$ cat config.mk
export PLATFORM = asap7
export DESIGN_NAME = ps2_key_rx
export DESIGN_NICKNAME = d
export VERILOG_FILES = /design/src/rtl/snake_pkg.sv /design/src/rtl/ps2_frame_rx.sv /design/src/rtl/ps2_key_rx.sv
export SDC_FILE = /design/constraint.sdc
export NUM_CORES = 1
export LEC_CHECK = 0
export BUFFER_PORTS_ARGS = -buffer_cell BUFx2_ASAP7_75t_R
export CAP_MARGIN = 15
export CORE_MARGIN = 0.75
export CORE_UTILIZATION = 56
export CORNER = BC
export CTS_CLUSTER_DIAMETER = 25
export DETAILED_ROUTE_END_ITERATION = 8
export GPL_ROUTABILITY_DRIVEN = 0
export PLACE_DENSITY_LB_ADDON = 0.08
export SLEW_MARGIN = 20
export SYNTH_ARGS = -nofsm -noshare
export SYNTH_HDL_FRONTEND = slang
export SYNTH_SLANG_ARGS = --single-unit
$ cat constraint.sdc
# times in ps, capacitances in fF
create_clock -name clk_25M -period 220 [get_ports clk_25M]
set_clock_uncertainty 15 [all_clocks]
set_input_delay 22 -clock clk_25M [delete_from_list [all_inputs] [get_ports clk_25M]]
set_output_delay 22 -clock clk_25M [all_outputs]
set_load 0.5 [all_outputs]
$ cat src/rtl/snake_pkg.sv
// Shared key codes and PS/2 scan constants for the snake input path.
// The frame FSM state type and the make-code decoder live here as well.
package snake_pkg;

    localparam logic [2:0] KEY_NONE  = 3'd0;
    localparam logic [2:0] KEY_UP    = 3'd1;
    localparam logic [2:0] KEY_DOWN  = 3'd2;
    localparam logic [2:0] KEY_LEFT  = 3'd3;
    localparam logic [2:0] KEY_RIGHT = 3'd4;
    localparam logic [2:0] KEY_PAUSE = 3'd5;

    localparam logic [7:0] SC_EXT   = 8'hE0;
    localparam logic [7:0] SC_BRK   = 8'hF0;
    localparam logic [7:0] SC_UP    = 8'h75;
    localparam logic [7:0] SC_DOWN  = 8'h72;
    localparam logic [7:0] SC_LEFT  = 8'h6B;
    localparam logic [7:0] SC_RIGHT = 8'h74;
    localparam logic [7:0] SC_SPACE = 8'h29;

    typedef enum logic [1:0] {
        FRAME_IDLE,
        FRAME_DATA,
        FRAME_PARITY,
        FRAME_STOP
    } frame_state_t;

    // Arrow keys only exist behind the E0 prefix; space only without it.
    function automatic logic [2:0] decode_make(input logic [7:0] code, input logic ext);
        logic [2:0] key;
        key = KEY_NONE;
        if (ext) begin
            case (code)
                SC_UP:    key = KEY_UP;
                SC_DOWN:  key = KEY_DOWN;
                SC_LEFT:  key = KEY_LEFT;
                SC_RIGHT: key = KEY_RIGHT;
                default:  key = KEY_NONE;
            endcase
        end else if (code == SC_SPACE) begin
            key = KEY_PAUSE;
        end
        return key;
    endfunction

endpackage

$ cat src/rtl/ps2_frame_rx.sv
// PS/2 device-to-host frame receiver: pin synchronisers, stability filters,
// 11-bit frame FSM with odd-parity check and a mid-frame timeout.
module ps2_frame_rx #(
    parameter int FILTER_LEN = 8,
    parameter int TIMEOUT    = 50000
) (
    input  logic       clk_25M,
    input  logic       rst,
    input  logic       ps2_clk,
    input  logic       ps2_data,
    output logic [7:0] rx_byte,
    output logic       byte_valid,
    output logic       frame_err
);
    import snake_pkg::*;

    localparam int FW = (FILTER_LEN > 1) ? $clog2(FILTER_LEN) : 1;
    localparam int TW = $clog2(TIMEOUT);

    logic [1:0]    clk_sync;
    logic [1:0]    data_sync;
    logic          clk_filt;
    logic          data_filt;
    logic [FW-1:0] clk_cnt;
    logic [FW-1:0] data_cnt;
    logic          strike;

    frame_state_t  state;
    logic [2:0]    bit_cnt;
    logic [7:0]    shift;
    logic          parity_ok;
    logic [TW-1:0] timer;

    always_ff @(posedge clk_25M or negedge rst) begin
        if (!rst) begin
            clk_sync  <= 2'b11;
            data_sync <= 2'b11;
        end else begin
            clk_sync  <= {clk_sync[0], ps2_clk};
            data_sync <= {data_sync[0], ps2_data};
        end
    end

    // A new level is taken only after FILTER_LEN consecutive disagreeing samples;
    // the strike fires in the same cycle the filtered clock drops.
    always_ff @(posedge clk_25M or negedge rst) begin
        if (!rst) begin
            clk_filt  <= 1'b1;
            data_filt <= 1'b1;
            clk_cnt   <= '0;
            data_cnt  <= '0;
            strike    <= 1'b0;
        end else begin
            strike <= 1'b0;
            if (clk_sync[1] == clk_filt) begin
                clk_cnt <= '0;
            end else if (clk_cnt == FW'(FILTER_LEN - 1)) begin
                clk_filt <= clk_sync[1];
                clk_cnt  <= '0;
                strike   <= clk_filt;
            end else begin
                clk_cnt <= clk_cnt + 1'b1;
            end

            if (data_sync[1] == data_filt) begin
                data_cnt <= '0;
            end else if (data_cnt == FW'(FILTER_LEN - 1)) begin
                data_filt <= data_sync[1];
                data_cnt  <= '0;
            end else begin
                data_cnt <= data_cnt + 1'b1;
            end
        end
    end

    always_ff @(posedge clk_25M or negedge rst) begin
        if (!rst) begin
            state      <= FRAME_IDLE;
            bit_cnt    <= '0;
            shift      <= '0;
            parity_ok  <= 1'b0;
            timer      <= '0;
            rx_byte    <= '0;
            byte_valid <= 1'b0;
            frame_err  <= 1'b0;
        end else begin
            byte_valid <= 1'b0;
            frame_err  <= 1'b0;
            if (strike) begin
                timer <= '0;
                case (state)
                    FRAME_IDLE: begin
                        if (!data_filt) begin
                            state   <= FRAME_DATA;
                            bit_cnt <= '0;
                        end else begin
                            frame_err <= 1'b1;
                        end
                    end
                    FRAME_DATA: begin
                        shift   <= {data_filt, shift[7:1]};
                        bit_cnt <= bit_cnt + 1'b1;
                        if (bit_cnt == 3'd7) begin
                            state <= FRAME_PARITY;
                        end
                    end
                    FRAME_PARITY: begin
                        parity_ok <= ^{shift, data_filt};
                        state     <= FRAME_STOP;
                    end
                    FRAME_STOP: begin
                        if (data_filt && parity_ok) begin
                            rx_byte    <= shift;
                            byte_valid <= 1'b1;
                        end else begin
                            frame_err <= 1'b1;
                        end
                        state <= FRAME_IDLE;
                    end
                    default: state <= FRAME_IDLE;
                endcase
            end else if (state != FRAME_IDLE) begin
                if (timer == TW'(TIMEOUT - 1)) begin
                    frame_err <= 1'b1;
                    state     <= FRAME_IDLE;
                    timer     <= '0;
                end else begin
                    timer <= timer + 1'b1;
                end
            end else begin
                timer <= '0;
            end
        end
    end

endmodule

$ cat src/rtl/ps2_key_rx.sv
// PS/2 keyboard receiver: turns make/break/extended scan-code sequences
// into one-cycle key strobes for the snake game controller.
module ps2_key_rx #(
    parameter int FILTER_LEN = 8,
    parameter int TIMEOUT    = 50000
) (
    input  logic       clk_25M,
    input  logic       rst,
    input  logic       ps2_clk,
    input  logic       ps2_data,
    output logic [2:0] key_stroke,
    output logic       key_valid,
    output logic       frame_err
);
    import snake_pkg::*;

    logic [7:0] rx_byte;
    logic       byte_valid;
    logic       rx_err;
    logic       ext;
    logic       brk;
    logic [2:0] make_key;

    ps2_frame_rx #(
        .FILTER_LEN (FILTER_LEN),
        .TIMEOUT    (TIMEOUT)
    ) u_frame (
        .clk_25M    (clk_25M),
        .rst        (rst),
        .ps2_clk    (ps2_clk),
        .ps2_data   (ps2_data),
        .rx_byte    (rx_byte),
        .byte_valid (byte_valid),
        .frame_err  (rx_err)
    );

    assign make_key  = decode_make(rx_byte, ext);
    assign frame_err = rx_err;

    // A corrupted frame drops any pending prefix so it cannot pair with a later byte.
    always_ff @(posedge clk_25M or negedge rst) begin
        if (!rst) begin
            ext        <= 1'b0;
            brk        <= 1'b0;
            key_stroke <= KEY_NONE;
            key_valid  <= 1'b0;
        end else begin
            key_stroke <= KEY_NONE;
            key_valid  <= 1'b0;
            if (rx_err) begin
                ext <= 1'b0;
                brk <= 1'b0;
            end else if (byte_valid) begin
                case (rx_byte)
                    SC_EXT: ext <= 1'b1;
                    SC_BRK: brk <= 1'b1;
                    default: begin
                        if (!brk && make_key != KEY_NONE) begin
                            key_stroke <= make_key;
                            key_valid  <= 1'b1;
                        end
                        ext <= 1'b0;
                        brk <= 1'b0;
                    end
                endcase
            end
        end
    end

endmodule

# Yosys cells after proc, flatten, opt, wreduce, memory -nomap -nowiden
# Cells that the tools add are included.
[word_totals]
reg_bits = 59
in_bits = 4
out_inout_bits = 5
word_cells = 110
[classes]
add_sub_neg = 4
n_eq_ne = 21
muxes = 43
bitwise_logic = 2
n_reduce_logical = 21
[ops]
columns = ["cell", "n"]
rows = [
  ["16-bit 2-to-1 mux", 3],
  ["3-bit 2-to-1 mux", 11],
  ["8-bit by 7-bit == test with 1-bit output, second input constant", 4],
  ["1-bit 2-to-1 mux", 18],
  ["16-bit by 1-bit adder with 16-bit output, second input constant", 1],
  ["16-bit == test, second input constant", 1],
  ["8-bit == test, second input constant", 2],
  ["3-bit one-hot mux with 4 select lines", 1],
  ["2-bit AND reduction", 6],
  ["2-bit 2-to-1 mux", 5],
  ["2-bit nonzero test", 5],
  ["3-bit by 1-bit adder with 3-bit output, second input constant", 3],
  ["3-bit == test, second input constant", 3],
  ["9-bit XOR reduction", 1],
  ["8-bit by 6-bit == test with 1-bit output, second input constant", 1],
  ["2-bit one-hot mux with 4 select lines", 1],
  ["3-bit != test, second input constant", 2],
  ["1-bit one-hot mux with 2 select lines", 3],
  ["3-bit one-hot mux with 2 select lines", 1],
  ["3-bit AND reduction", 2],
  ["2-bit == test, second input constant", 2],
  ["2-bit by 1-bit != test with 1-bit output, second input constant", 2],
  ["4-bit AND reduction", 1],
  ["3-bit nonzero test", 1],
  ["other kinds (8)", 11],
]

# Depth between registers and ports, before layout
# Gate-level depths: netlist (run 1).
[depth]
word_depth = 9
depth_mapped = 7
mapped_depth_nobuf = 5

# Cells and area by module
# Synthesis (run 1) repeated with hierarchy kept, for this count alone.
[unflattened]
cells_unflattened = 272
area_unflattened_um2 = 41.932
[by_module_without_submodules]
columns = ["mod", "instances", "cells_each", "area_each_um2", "seq_area_each_um2"]
rows = [
  ["ps2_frame_rx", 1, 224, 36.246, 20.091],
  ["ps2_key_rx", 1, 48, 5.686, 2.274],
]

# Least setup slack after synthesis (run 1)
# No wires, ideal clock.
[synth_path]
path_type = "register to register"
startpoint = "register u_frame.timer[0]"
endpoint = "register u_frame.timer[15]"
setup_time_ps = 14.5
arrival_ps = 194.8
required_time_ps = 190.5
path_slack_ps = -4.3
path_stages_with_launch = 7
n_path_buf = 1
period_less_slack_ps = 224.3
path_cell_list = "DFFASRHQNx1 > OR4x1 > BUFx6f > OR3x2 > OR4x1 > XOR2x2 > AND2x4"
[synth_via]
elab_chain_cells = 4
elab_cells_between_ends = 5
cone_classes = "1 x add/sub; 1 x eq/ne; 3 x mux"
[synth_lines]
columns = ["element", "line", "rtl"]
rows = [
  ["start, declared", "ps2_frame_rx.sv:32", "logic [TW-1:0] timer;"],
  ["start signal, assigned", "ps2_frame_rx.sv:128", "timer <= timer + 1'b1;"],
  ["16-bit by 1-bit adder with 16-bit output / 16-bit == test (equally long branches)", "ps2_frame_rx.sv:128, ps2_frame_rx.sv:123", ""],
  ["16-bit 2-to-1 mux (*)", "ps2_frame_rx.sv:123", "if (timer == TW'(TIMEOUT - 1)) begin"],
  ["16-bit 2-to-1 mux (*)", "ps2_frame_rx.sv:122", "end else if (state != FRAME_IDLE) begin"],
  ["16-bit 2-to-1 mux (*)", "ps2_frame_rx.sv:89", "if (strike) begin"],
]
# Mark *: on every way between the ends. The rest lies on a longest branch, timed or not.
# A chain may end at the register's enable or synchronous reset.

# Final worst setup path (run 1)
[layout_path]
startpoint = "register u_frame.timer[2]"
endpoint = "register u_frame.timer[15]"
# Same word-level chain as after synthesis.

==> flow_summary.ini, run 1 <==
[outcome]
status = completed

[synthesis]
ys_ff_latch = 59
netlist_area_sq_um = 41.51
synthDistinctLibCells = 27
synth.area.top_cells = DFFASRHQNx1, AND3x1, OA21x2
synth_top_area_share_pct = 53.88
synth_area_leader_cell = DFFASRHQNx1
ys_warn_count = 1
netlist_instances = 261
avgSynthCellArea_sq_um = 0.1590
seq_area_frac_synth_pct = 53.88

[sta]
period_minus_slack_ps = 214.3
maxSlewViolCount = 0
setup_violations = 0
fmax_mhz = 4667
finalHoldViolCount = 0
timing.final.crit_share_pct = 97.40
rsz0062_at_grt = no
relSlewSlack_pct = 73.24
worst_pin_slew_ps = 85.64
layout_setup_ws_ps = 5.728

[clocking]
htreeDepth = 3
cts_made_buffers = 9
clk_pin_slew_ps = 21
cts_resized = 0
root_buffer = BUFx2
clock_sinks = 59
clock_latency_ps = 44
cts_tree = built
cts_buffer_depth = 2

[detailed_routing]
m4WireLength_um = 32
vias_per_cell = 6.021
routedWlPerCell_um = 1.374
ant_nets = 0
drt_iter0_markers = 86
dr.max_layer_used = M5
wl_m2_um = 243
drt-total-wl_um = 588
drc = 0
vias = 2577
m3_length_um = 298
drtPass1Iterations = 3

[global_route]
grt_max_degree = 32
grt_pass1_vias = 2461
grtUsageTotal_pct = 8.084
grt_first_pass_wirelength_um = 1053
overflow = 0

[floorplan]
std_cell_rows = 31
initial_core_util_pct = 57.76
die_area_sq_um = 102.2
die_width_um = 10.11
num_io_pins = 9
fp.dieH_um = 10.11
core_area_sq_um = 71.86

[worst_setup_path]
crit_family = simple AND/OR/NAND/NOR gates
critPathCaptureType = flop
cp.arrival_ps = 231
critPathRequiredTime_ps = 237
cpMaxStageDelayCell = DFFASRHQNx1
cp-start-kind = flop
path_buf_inv = 0
reg2reg_slack_ps = 6
path_common_cell = OR4x1
worstSetupPathType = flop to flop
crit_chain = OR4x1, OR3x2, OR4x1, XOR2x2, AND2x4
crit_path_max_incr_delay_ps = 50
path_max_fanout = 4

[power_and_ir_drop]
p_per_area_nw_per_um2 = 13780
power_frac_clock_pct = 39.6
power_leakage_uw = 0.02485
power_switching_uw = 213.5
p_int_uw = 472.0
vdd_drop_max_mv = 3.795
p_seq_share_pct = 43.4
swShare_pct = 31.15
comb_power_share_pct = 17.0

[place]
port_buffers = 8
hpwlAfterDp_um = 417
place_worst_setup_slack_ps = 7.710
dp.cells = 399

[flow_run]
cap_violations = 0

[cells_and_area]
diodes = 0
final_cells = 428
syn2layout_area_growth_pct = 19.85
layout.nets = 366
drive_gt1_share_pct = 31.15
n_fill_cell = 394

[hold_path]
hold_class = input pin to flop
==> synth_stat cells (all sizes together) <==
master     count
DFFASRHQN     59
AND3          29
INV           27
NAND2         23
OA21          22
AND2          13
OR3           12
OAI21          9
XOR2           9
AOI21          8
OR4            8
BUF            7
NOR2           7
XNOR2          7
AND4           5
AND5           5
AO21           5
OR2            4
OA31           1
TIEHI          1
==> cell type report <==
type / instances / area (sq um) / share of cell area (%)
Clock inverter: 1 / 0.07290 / 0.1465
Multi-Input combinational cell: 167 / 17.23 / 34.64
Sequential cell: 59 / 22.37 / 44.96
Inverter: 27 / 1.181 / 2.374
Timing Repair Buffer: 39 / 3.164 / 6.360
Clock buffer: 14 / 1.341 / 2.696
Tie cell: 59 / 2.581 / 5.188
Tap cell: 62 / 1.808 / 3.634
==> power groups by stage <==
stage / registers (uW) / logic (uW) / clock network (uW)
6_report: 297 / 116 / 272
5_1_grt: 299 / 123 / 289
4_1_cts: 298 / 117 / 275
3_5_place_dp: 306 / 111 / 0
3_3_place_gp: 304 / 110 / 0
2_1_floorplan: 297 / 103 / 0
==> flip-flops by register name (all words and copies together) (netlist names) <==
name,cells
u_frame.clk_sync,2
u_frame.timer,16
u_frame.clk_filt,1
u_frame.state,2
u_frame.data_sync,2
u_frame.byte_valid,1
u_frame.frame_err,1
key_valid,1
u_frame.clk_cnt,3
u_frame.data_cnt,3
u_frame.data_filt,1
ext,1
u_frame.parity_ok,1
u_frame.bit_cnt,3
u_frame.shift,8
brk,1
u_frame.strike,1
key_stroke,3
u_frame.rx_byte,8
==> repair_timing <==
item / in CTS / in global routing
hold endpoints to repair: 30 / 0
setup buffers: 0 / 1
hold buffers: 13 / 0
endpoints found under the setup margin: 0 / 1
==> worst register-to-register path: stages, from the launching register on <==
cell,delay (ps)
DFFASRHQNx1,50
OR4x1,37
OR3x2,32
OR4x1,29
XOR2x2,27
AND2x4,13
==> placed cells by master, fill, tap and decap left out, types with 8 or more instances in the layout <==
cell type / Yosys / layout
AND2x2: 12 / 12
AND3x1: 29 / 29
AOI21x1: 8 / 8
BUFx2: 3 / 33
BUFx3: 2 / 17
DFFASRHQNx1: 59 / 59
INVx1: 27 / 27
NAND2x1: 23 / 23
OA21x2: 22 / 22
OAI21x1: 9 / 9
OR3x1: 9 / 9
TIEHIx1: 1 / 59
XOR2x2: 9 / 9
==> kinds of logic (layout without fill, tap and decap cells) <==
kind of cell	Yosys count	after routing	synth area share, %
xor+xnor	16	16	6.182
compound gates	45	45	11.77
flops	59	59	53.88
simple gates	106	106	23.57
other cells	1	59	0.1054
buf+inv	34	81	4.496
==> worst paths after layout <==
kind | from | to | cells past startpoint
hold reg to reg | u_frame.clk_sync[0] | u_frame.clk_sync[1] | 1
setup reg to reg | u_frame.timer[2] | u_frame.timer[15] | 5
setup / recovery | u_frame.timer[2] | u_frame.timer[15] | 5
min in group asynchronous | rst | u_frame.clk_sync[1] | 5
hold / removal | ps2_clk | u_frame.clk_sync[0] | 5
max in group asynchronous | rst | u_frame.shift[1] | 5
==> metrics by stage <==
stage                     hold slack [ps]  util, %  total power, uW  TNS [ps]  cell area (sq um)
after floorplan                    -18.79        -            400.1    -1.481              44.05
after global placement              8.173    65.81            414.4         0              47.30
after detailed placement            8.121    65.81            416.2         0              47.30
after CTS                           5.596    69.10            689.2         0              49.66
after global routing                4.765    69.22            711.7         0              49.75
final                               8.011    69.22            685.6         0              49.75
==> metal layers <==
layer  GRT usage [%]  up-vias
M7                 0        -
M5             3.302        0
M6                 0        0
M2             18.51     1469
M4             2.028       13
M1                 -     1021
M3             16.01       74
Note: power is estimated with default switching activity, not from simulation.
==> inputs of run 2 (changes only) <==
--- a/config.mk
+++ b/config.mk
@@ -14,6 +14,7 @@
 export DETAILED_ROUTE_END_ITERATION = 8
 export GPL_ROUTABILITY_DRIVEN = 0
 export PLACE_DENSITY_LB_ADDON = 0.08
+export RECOVER_POWER = 100
 export SLEW_MARGIN = 20
 export SYNTH_ARGS = -nofsm -noshare
 export SYNTH_HDL_FRONTEND = slang
==> run 2 against run 1 <==
Clock power about the same. Critical path depth unchanged. Setup slack gained 0.23 ps. Cell area decreased by 0.26%. Sequential power is essentially flat. Count of clock-buffer cells in the layout is the same. Sequential share of layout area is 0.12 points higher. Fmax increased by 0.11%. First-iteration DRC count down 3.5%. Register-to-register slack about the same. Highest routed layer unchanged.
==> flow_summary.ini, run 2 (same netlist as run 1, synthesis figures left out) <==
[outcome]
status = completed

[worst_setup_path]
critPathCaptureType = flop
worstSetupPathType = flop to flop
path_common_cell = OR4x1
cp.arrival_ps = 231
cp-start-kind = flop
crit_chain = OR4x1, OR3x2, OR4x1, XOR2x2, AND2x4
crit_path_max_incr_delay_ps = 50
path_max_fanout = 4
cpMaxStageDelayCell = DFFASRHQNx1
critPathRequiredTime_ps = 237

[global_route]
overflow = 0
grt_pass1_vias = 2461
grtUsageTotal_pct = 8.084
grt_use_m4_pct = 2.028
grt_max_degree = 32
m2_usage_pct = 18.51
globalRoutem3Util_pct = 16.01
grt_first_pass_wirelength_um = 1053
grt-busiest-layer = M2

[power_and_ir_drop]
power_leakage_uw = 0.02458
vdd_drop_max_mv = 3.646
p_per_area_nw_per_um2 = 13800
power_uw = 684.7

[detailed_routing]
drt-total-wl_um = 589
drtPass1Iterations = 3
m4WireLength_um = 35
wl_m2_um = 240
m3_length_um = 299
drc = 0
routedWlPerCell_um = 1.376
vias = 2584
ant_nets = 0
vias_per_cell = 6.037
drt_iter0_markers = 83

[cells_and_area]
drive_gt1_share_pct = 31.15
diodes = 0
final_area_sq_um = 49.62
largest-register = u_frame.timer
multi_input_area_sq_um = 17.23
final_cells = 428
largest_register_ff_count = 16
final_cell_mix = DFFASRHQNx1, TIEHIx1, BUFx2, AND3x1, INVx1
n_fill_cell = 397
ff_latch_area_sq_um = 22.37
reg.largest.list = u_frame.timer: 16 flops, u_frame.rx_byte: 8 flops, u_frame.shift: 8 flops
syn2layout_area_growth_pct = 19.53
layout.nets = 366
final_core_util_pct = 69.04

[place]
dp.cells = 399
post_dp_cell_area_sq_um = 47.30
hpwlAfterDp_um = 417
port_buffers = 8

[hold_path]
hold_class = input pin to flop

[clocking]
clock_latency_ps = 44
clock_sinks = 59
cts_tree = built
htreeDepth = 3
clk_pin_slew_ps = 21
cts_made_buffers = 9
cts_buffer_depth = 2
root_buffer = BUFx2

[sta]
hold-worst-slack_ps = 7.982
maxSlewViolCount = 0
rsz0062_at_grt = no
fmax_mhz = 4672
period_minus_slack_ps = 214.0
relSlewSlack_pct = 70.16
finalHoldViolCount = 0
timing.final.crit_share_pct = 97.29
setup_violations = 0
worst_pin_slew_ps = 95.48

[floorplan]
std_cell_rows = 31
die_width_um = 10.11
num_io_pins = 9
die_area_sq_um = 102.2
fp.dieH_um = 10.11
core_area_sq_um = 71.86
initial_core_util_pct = 57.76

[flow_run]
cap_violations = 0
run 2: changes by cell type in the layout (fill, tap and decap cells not counted):
| cell | before | now |
|---|---|---|
| BUFx3 | 17 | 13 |
| BUFx2 | 33 | 38 |
| BUFx6f | 1 | 0 |
run 2: per-layer routing:
layer / part of all wire (%) / vias to the layer above
M2: 41 / 1468
M6: 0 / 0
M4: 5.9 / 13
M1: - / 1021
M3: 51 / 82
M7: 0 / -
M5: 2.2 / 0
run 2: final cells by class:
type | instances | area share [%]
clock inverters | 1 | 0.1469
multi-input cells | 167 | 34.73
tie cells | 59 | 5.201
well taps | 62 | 3.644
inverters | 27 | 2.380
repair buffers | 39 | 6.112
clock buffers | 14 | 2.703
flip-flops and latches | 59 | 45.08
run 2: worst max-delay path: cells and delay by family (launching register included):
family           cells  cell delay, ps
AND/OR/NAND/NOR      4             109
flip-flops           1              50
XOR/XNOR             1              27
run 2: stage by stage:
stage / setup TNS (ps) / setup slack (ps)
finish: 0 / 5.953
floorplan: -1.481 / -1.481
global route: 0 / 1.545
global placement: 0 / 8.966
CTS: 0 / 4.979
detailed placement: 0 / 7.710
run 2: path summary, 6_finish.rpt:
kind	from	endpoint	slack [ps]	cells past startpoint
setup / recovery	u_frame.timer[2]	u_frame.timer[15]	6	5
hold / removal	ps2_clk	u_frame.clk_sync[0]	8	5
setup reg to reg	u_frame.timer[2]	u_frame.timer[15]	6	5
hold reg to reg	u_frame.clk_sync[0]	u_frame.clk_sync[1]	14	1
max in group asynchronous	rst	u_frame.timer[2]	140	5
min in group asynchronous	rst	u_frame.clk_sync[1]	9	5
run 2: power by group:
part           internal, uW  total (uW)  switching [uW]
logic                  67.4         116            48.2
clock network           134         272             137
registers               269         297            28.0
run 2: timing repair:
| item | in CTS | in global routing |
|---|---|---|
| setup buffers | 0 | 1 |
| setup endpoints to repair | 0 | 1 |
| gates resized for setup | 0 | 0 |
| hold endpoints to repair | 30 | 0 |
| hold buffers | 13 | 0 |
==> inputs of run 3 (changes only) <==
==> constraint.sdc (replaced) <==
# times in ps, capacitances in fF
create_clock -name clk_25M -period 220 [get_ports clk_25M]
set_clock_uncertainty 15 [all_clocks]
set_input_delay 55 -clock clk_25M [delete_from_list [all_inputs] [get_ports clk_25M]]
set_output_delay 55 -clock clk_25M [all_outputs]
set_load 0.5 [all_outputs]
==> run 3 against run 2 <==
Via count fell by 0.81%. Routed wire length grew 1.0%. Sequential cell count stayed put. Hold slack worse by 4.5 ps. Clock power down 8.1%. Count of clock-buffer cells in the layout decreased by 3. Die area is the same. Critical path depth is the same. Non-clock buffer count decreased by 10. Global-route usage shrank 0.29 points. Fmax decreased by 0.33%.
==> flow_summary.ini, run 3 (same netlist as run 1, synthesis figures left out) <==
[outcome]
status = completed

[worst_setup_path]
r2r-start = u_frame.timer[5]
timing.critical_path.to = u_frame.timer[15]
reg2reg_slack_ps = 5
worstSetupPathType = flop to flop
cpMaxStageDelayCell = DFFASRHQNx1
path_max_fanout = 5
startpoint = u_frame.timer[5]
reg2reg_depth = 5
cp.arrival_ps = 233
path_buf_inv = 0
crit_path_max_incr_delay_ps = 54
crit_chain = OR4x1, OR3x2, OR4x1, XOR2x2, AND2x4
crit_family = simple AND/OR/NAND/NOR gates
worstSetupPathDepth = 5
cp-start-kind = flop
r2r-end = u_frame.timer[15]
critPathCaptureType = flop
critPathRequiredTime_ps = 238
path_common_cell = OR4x1

[global_route]
grt_max_degree = 30
overflow = 0
grtUsageTotal_pct = 7.789
grt-busiest-layer = M2
m2_usage_pct = 18.28
grt_use_m4_pct = 2.677
grt_pass1_vias = 2363
globalRoutem3Util_pct = 14.80
grt_first_pass_wirelength_um = 998

[hold_path]
hold_class = input pin to flop

[clocking]
clk_pin_slew_ps = 22
clock_sinks = 59
cts_tree = built
htreeDepth = 3
cts_made_buffers = 9
cts_buffer_depth = 2
clock_latency_ps = 45
root_buffer = BUFx2

[sta]
setup_violations = 0
fmax_mhz = 4656
period_minus_slack_ps = 214.8
worst_pin_slew_ps = 100.1
relSlewSlack_pct = 68.72
maxSlewViolCount = 0
fin_setup_tns_ps = 0
finalHoldViolCount = 0
timing.final.crit_share_pct = 97.62
layout_setup_ws_ps = 5.239
rsz0062_at_grt = no

[floorplan]
num_io_pins = 9
initial_core_util_pct = 57.76
die_area_sq_um = 102.2
fp.dieH_um = 10.11
die_width_um = 10.11
std_cell_rows = 31
core_area_sq_um = 71.86

[detailed_routing]
m3_length_um = 290
vias_per_cell = 6.132
ant_nets = 0
drtPass1Iterations = 4
drt_iter0_markers = 56
routedWlPerCell_um = 1.423
wl_m2_um = 258
m4WireLength_um = 34
drc = 0
vias = 2563
drt-total-wl_um = 595

[cells_and_area]
final_cell_mix = DFFASRHQNx1, TIEHIx1, AND3x1, INVx1, BUFx2
final_area_sq_um = 48.74
drive_gt1_share_pct = 29.21
layout.nets = 356
reg.largest.list = u_frame.timer: 16 flops, u_frame.rx_byte: 8 flops, u_frame.shift: 8 flops
largest-register = u_frame.timer
n_fill_cell = 371
largest_register_ff_count = 16
final_cells = 418
syn2layout_area_growth_pct = 17.42
diodes = 0

[place]
post_dp_cell_area_sq_um = 47.39
dp.cells = 400
place_worst_setup_slack_ps = 7.756
port_buffers = 8
hpwlAfterDp_um = 432.7

[power_and_ir_drop]
power_leakage_uw = 0.02399
p_per_area_nw_per_um2 = 13520
vdd_drop_max_mv = 3.577

[flow_run]
cap_violations = 0
run 3: cell types whose count changed in the layout (fill, tap and decap cells not counted):
cell,change
INVx4,+1
BUFx2,-12
BUFx12,-1
INVx3,+2
run 3: report_power, final:
group / switching [uW] / internal [uW] / total [uW]
Combinational: 47.5 / 64.5 / 112
Sequential: 27.7 / 269 / 297
Clock: 150 / 100 / 250
run 3: area by class of cell:
class                   instances  area [sq um]  share of cell area [%]
tie cells                      59         2.581                   5.295
clock inverters                 4        0.3062                  0.6282
inverters                      27         1.181                   2.423
multi-input cells             167         17.23                   35.36
clock buffers                  11        0.9623                   1.974
flip-flops and latches         59         22.37                   45.89
well taps                      62         1.808                   3.709
repair buffers                 29         2.304                   4.726
run 3: worst min path at each step:
stage                                    start                   end  slack, ps  cells after the start
final                                  ps2_clk   u_frame.clk_sync[0]          4                      2
after global routing                   ps2_clk   u_frame.clk_sync[0]       0.03                      2
after CTS                              ps2_clk   u_frame.clk_sync[0]          3                      2
after detailed placement  u_frame.data_sync[0]  u_frame.data_sync[1]         16                      1
after global placement     u_frame.clk_sync[0]   u_frame.clk_sync[1]         16                      1
after floorplan                            rst      u_frame.clk_filt         14                      0
run 3: stage by stage:
step | total power (uW) | hold slack (ps) | utilization, %
after detailed placement | 416.9 | 16.43 | 65.94
after CTS | 663.5 | 2.578 | 67.90
final | 659.0 | 3.506 | 67.82
after global placement | 415.2 | 16.25 | 65.94
after floorplan | 400.1 | 14.21 | -
after global routing | 682.5 | 0.03028 | 67.82
run 3: timing repair:
action	in CTS	in global routing
setup buffers	0	1
gates resized for setup	0	0
setup endpoints to repair	0	1
hold buffers	2	0
endpoints found under the hold margin	2	0
run 3: layer usage:
layer	up-vias	part of all wire (%)
M7	-	0
M6	0	0
M5	0	2.0
M4	15	5.7
M3	83	49
M2	1464	43
M1	1001	-
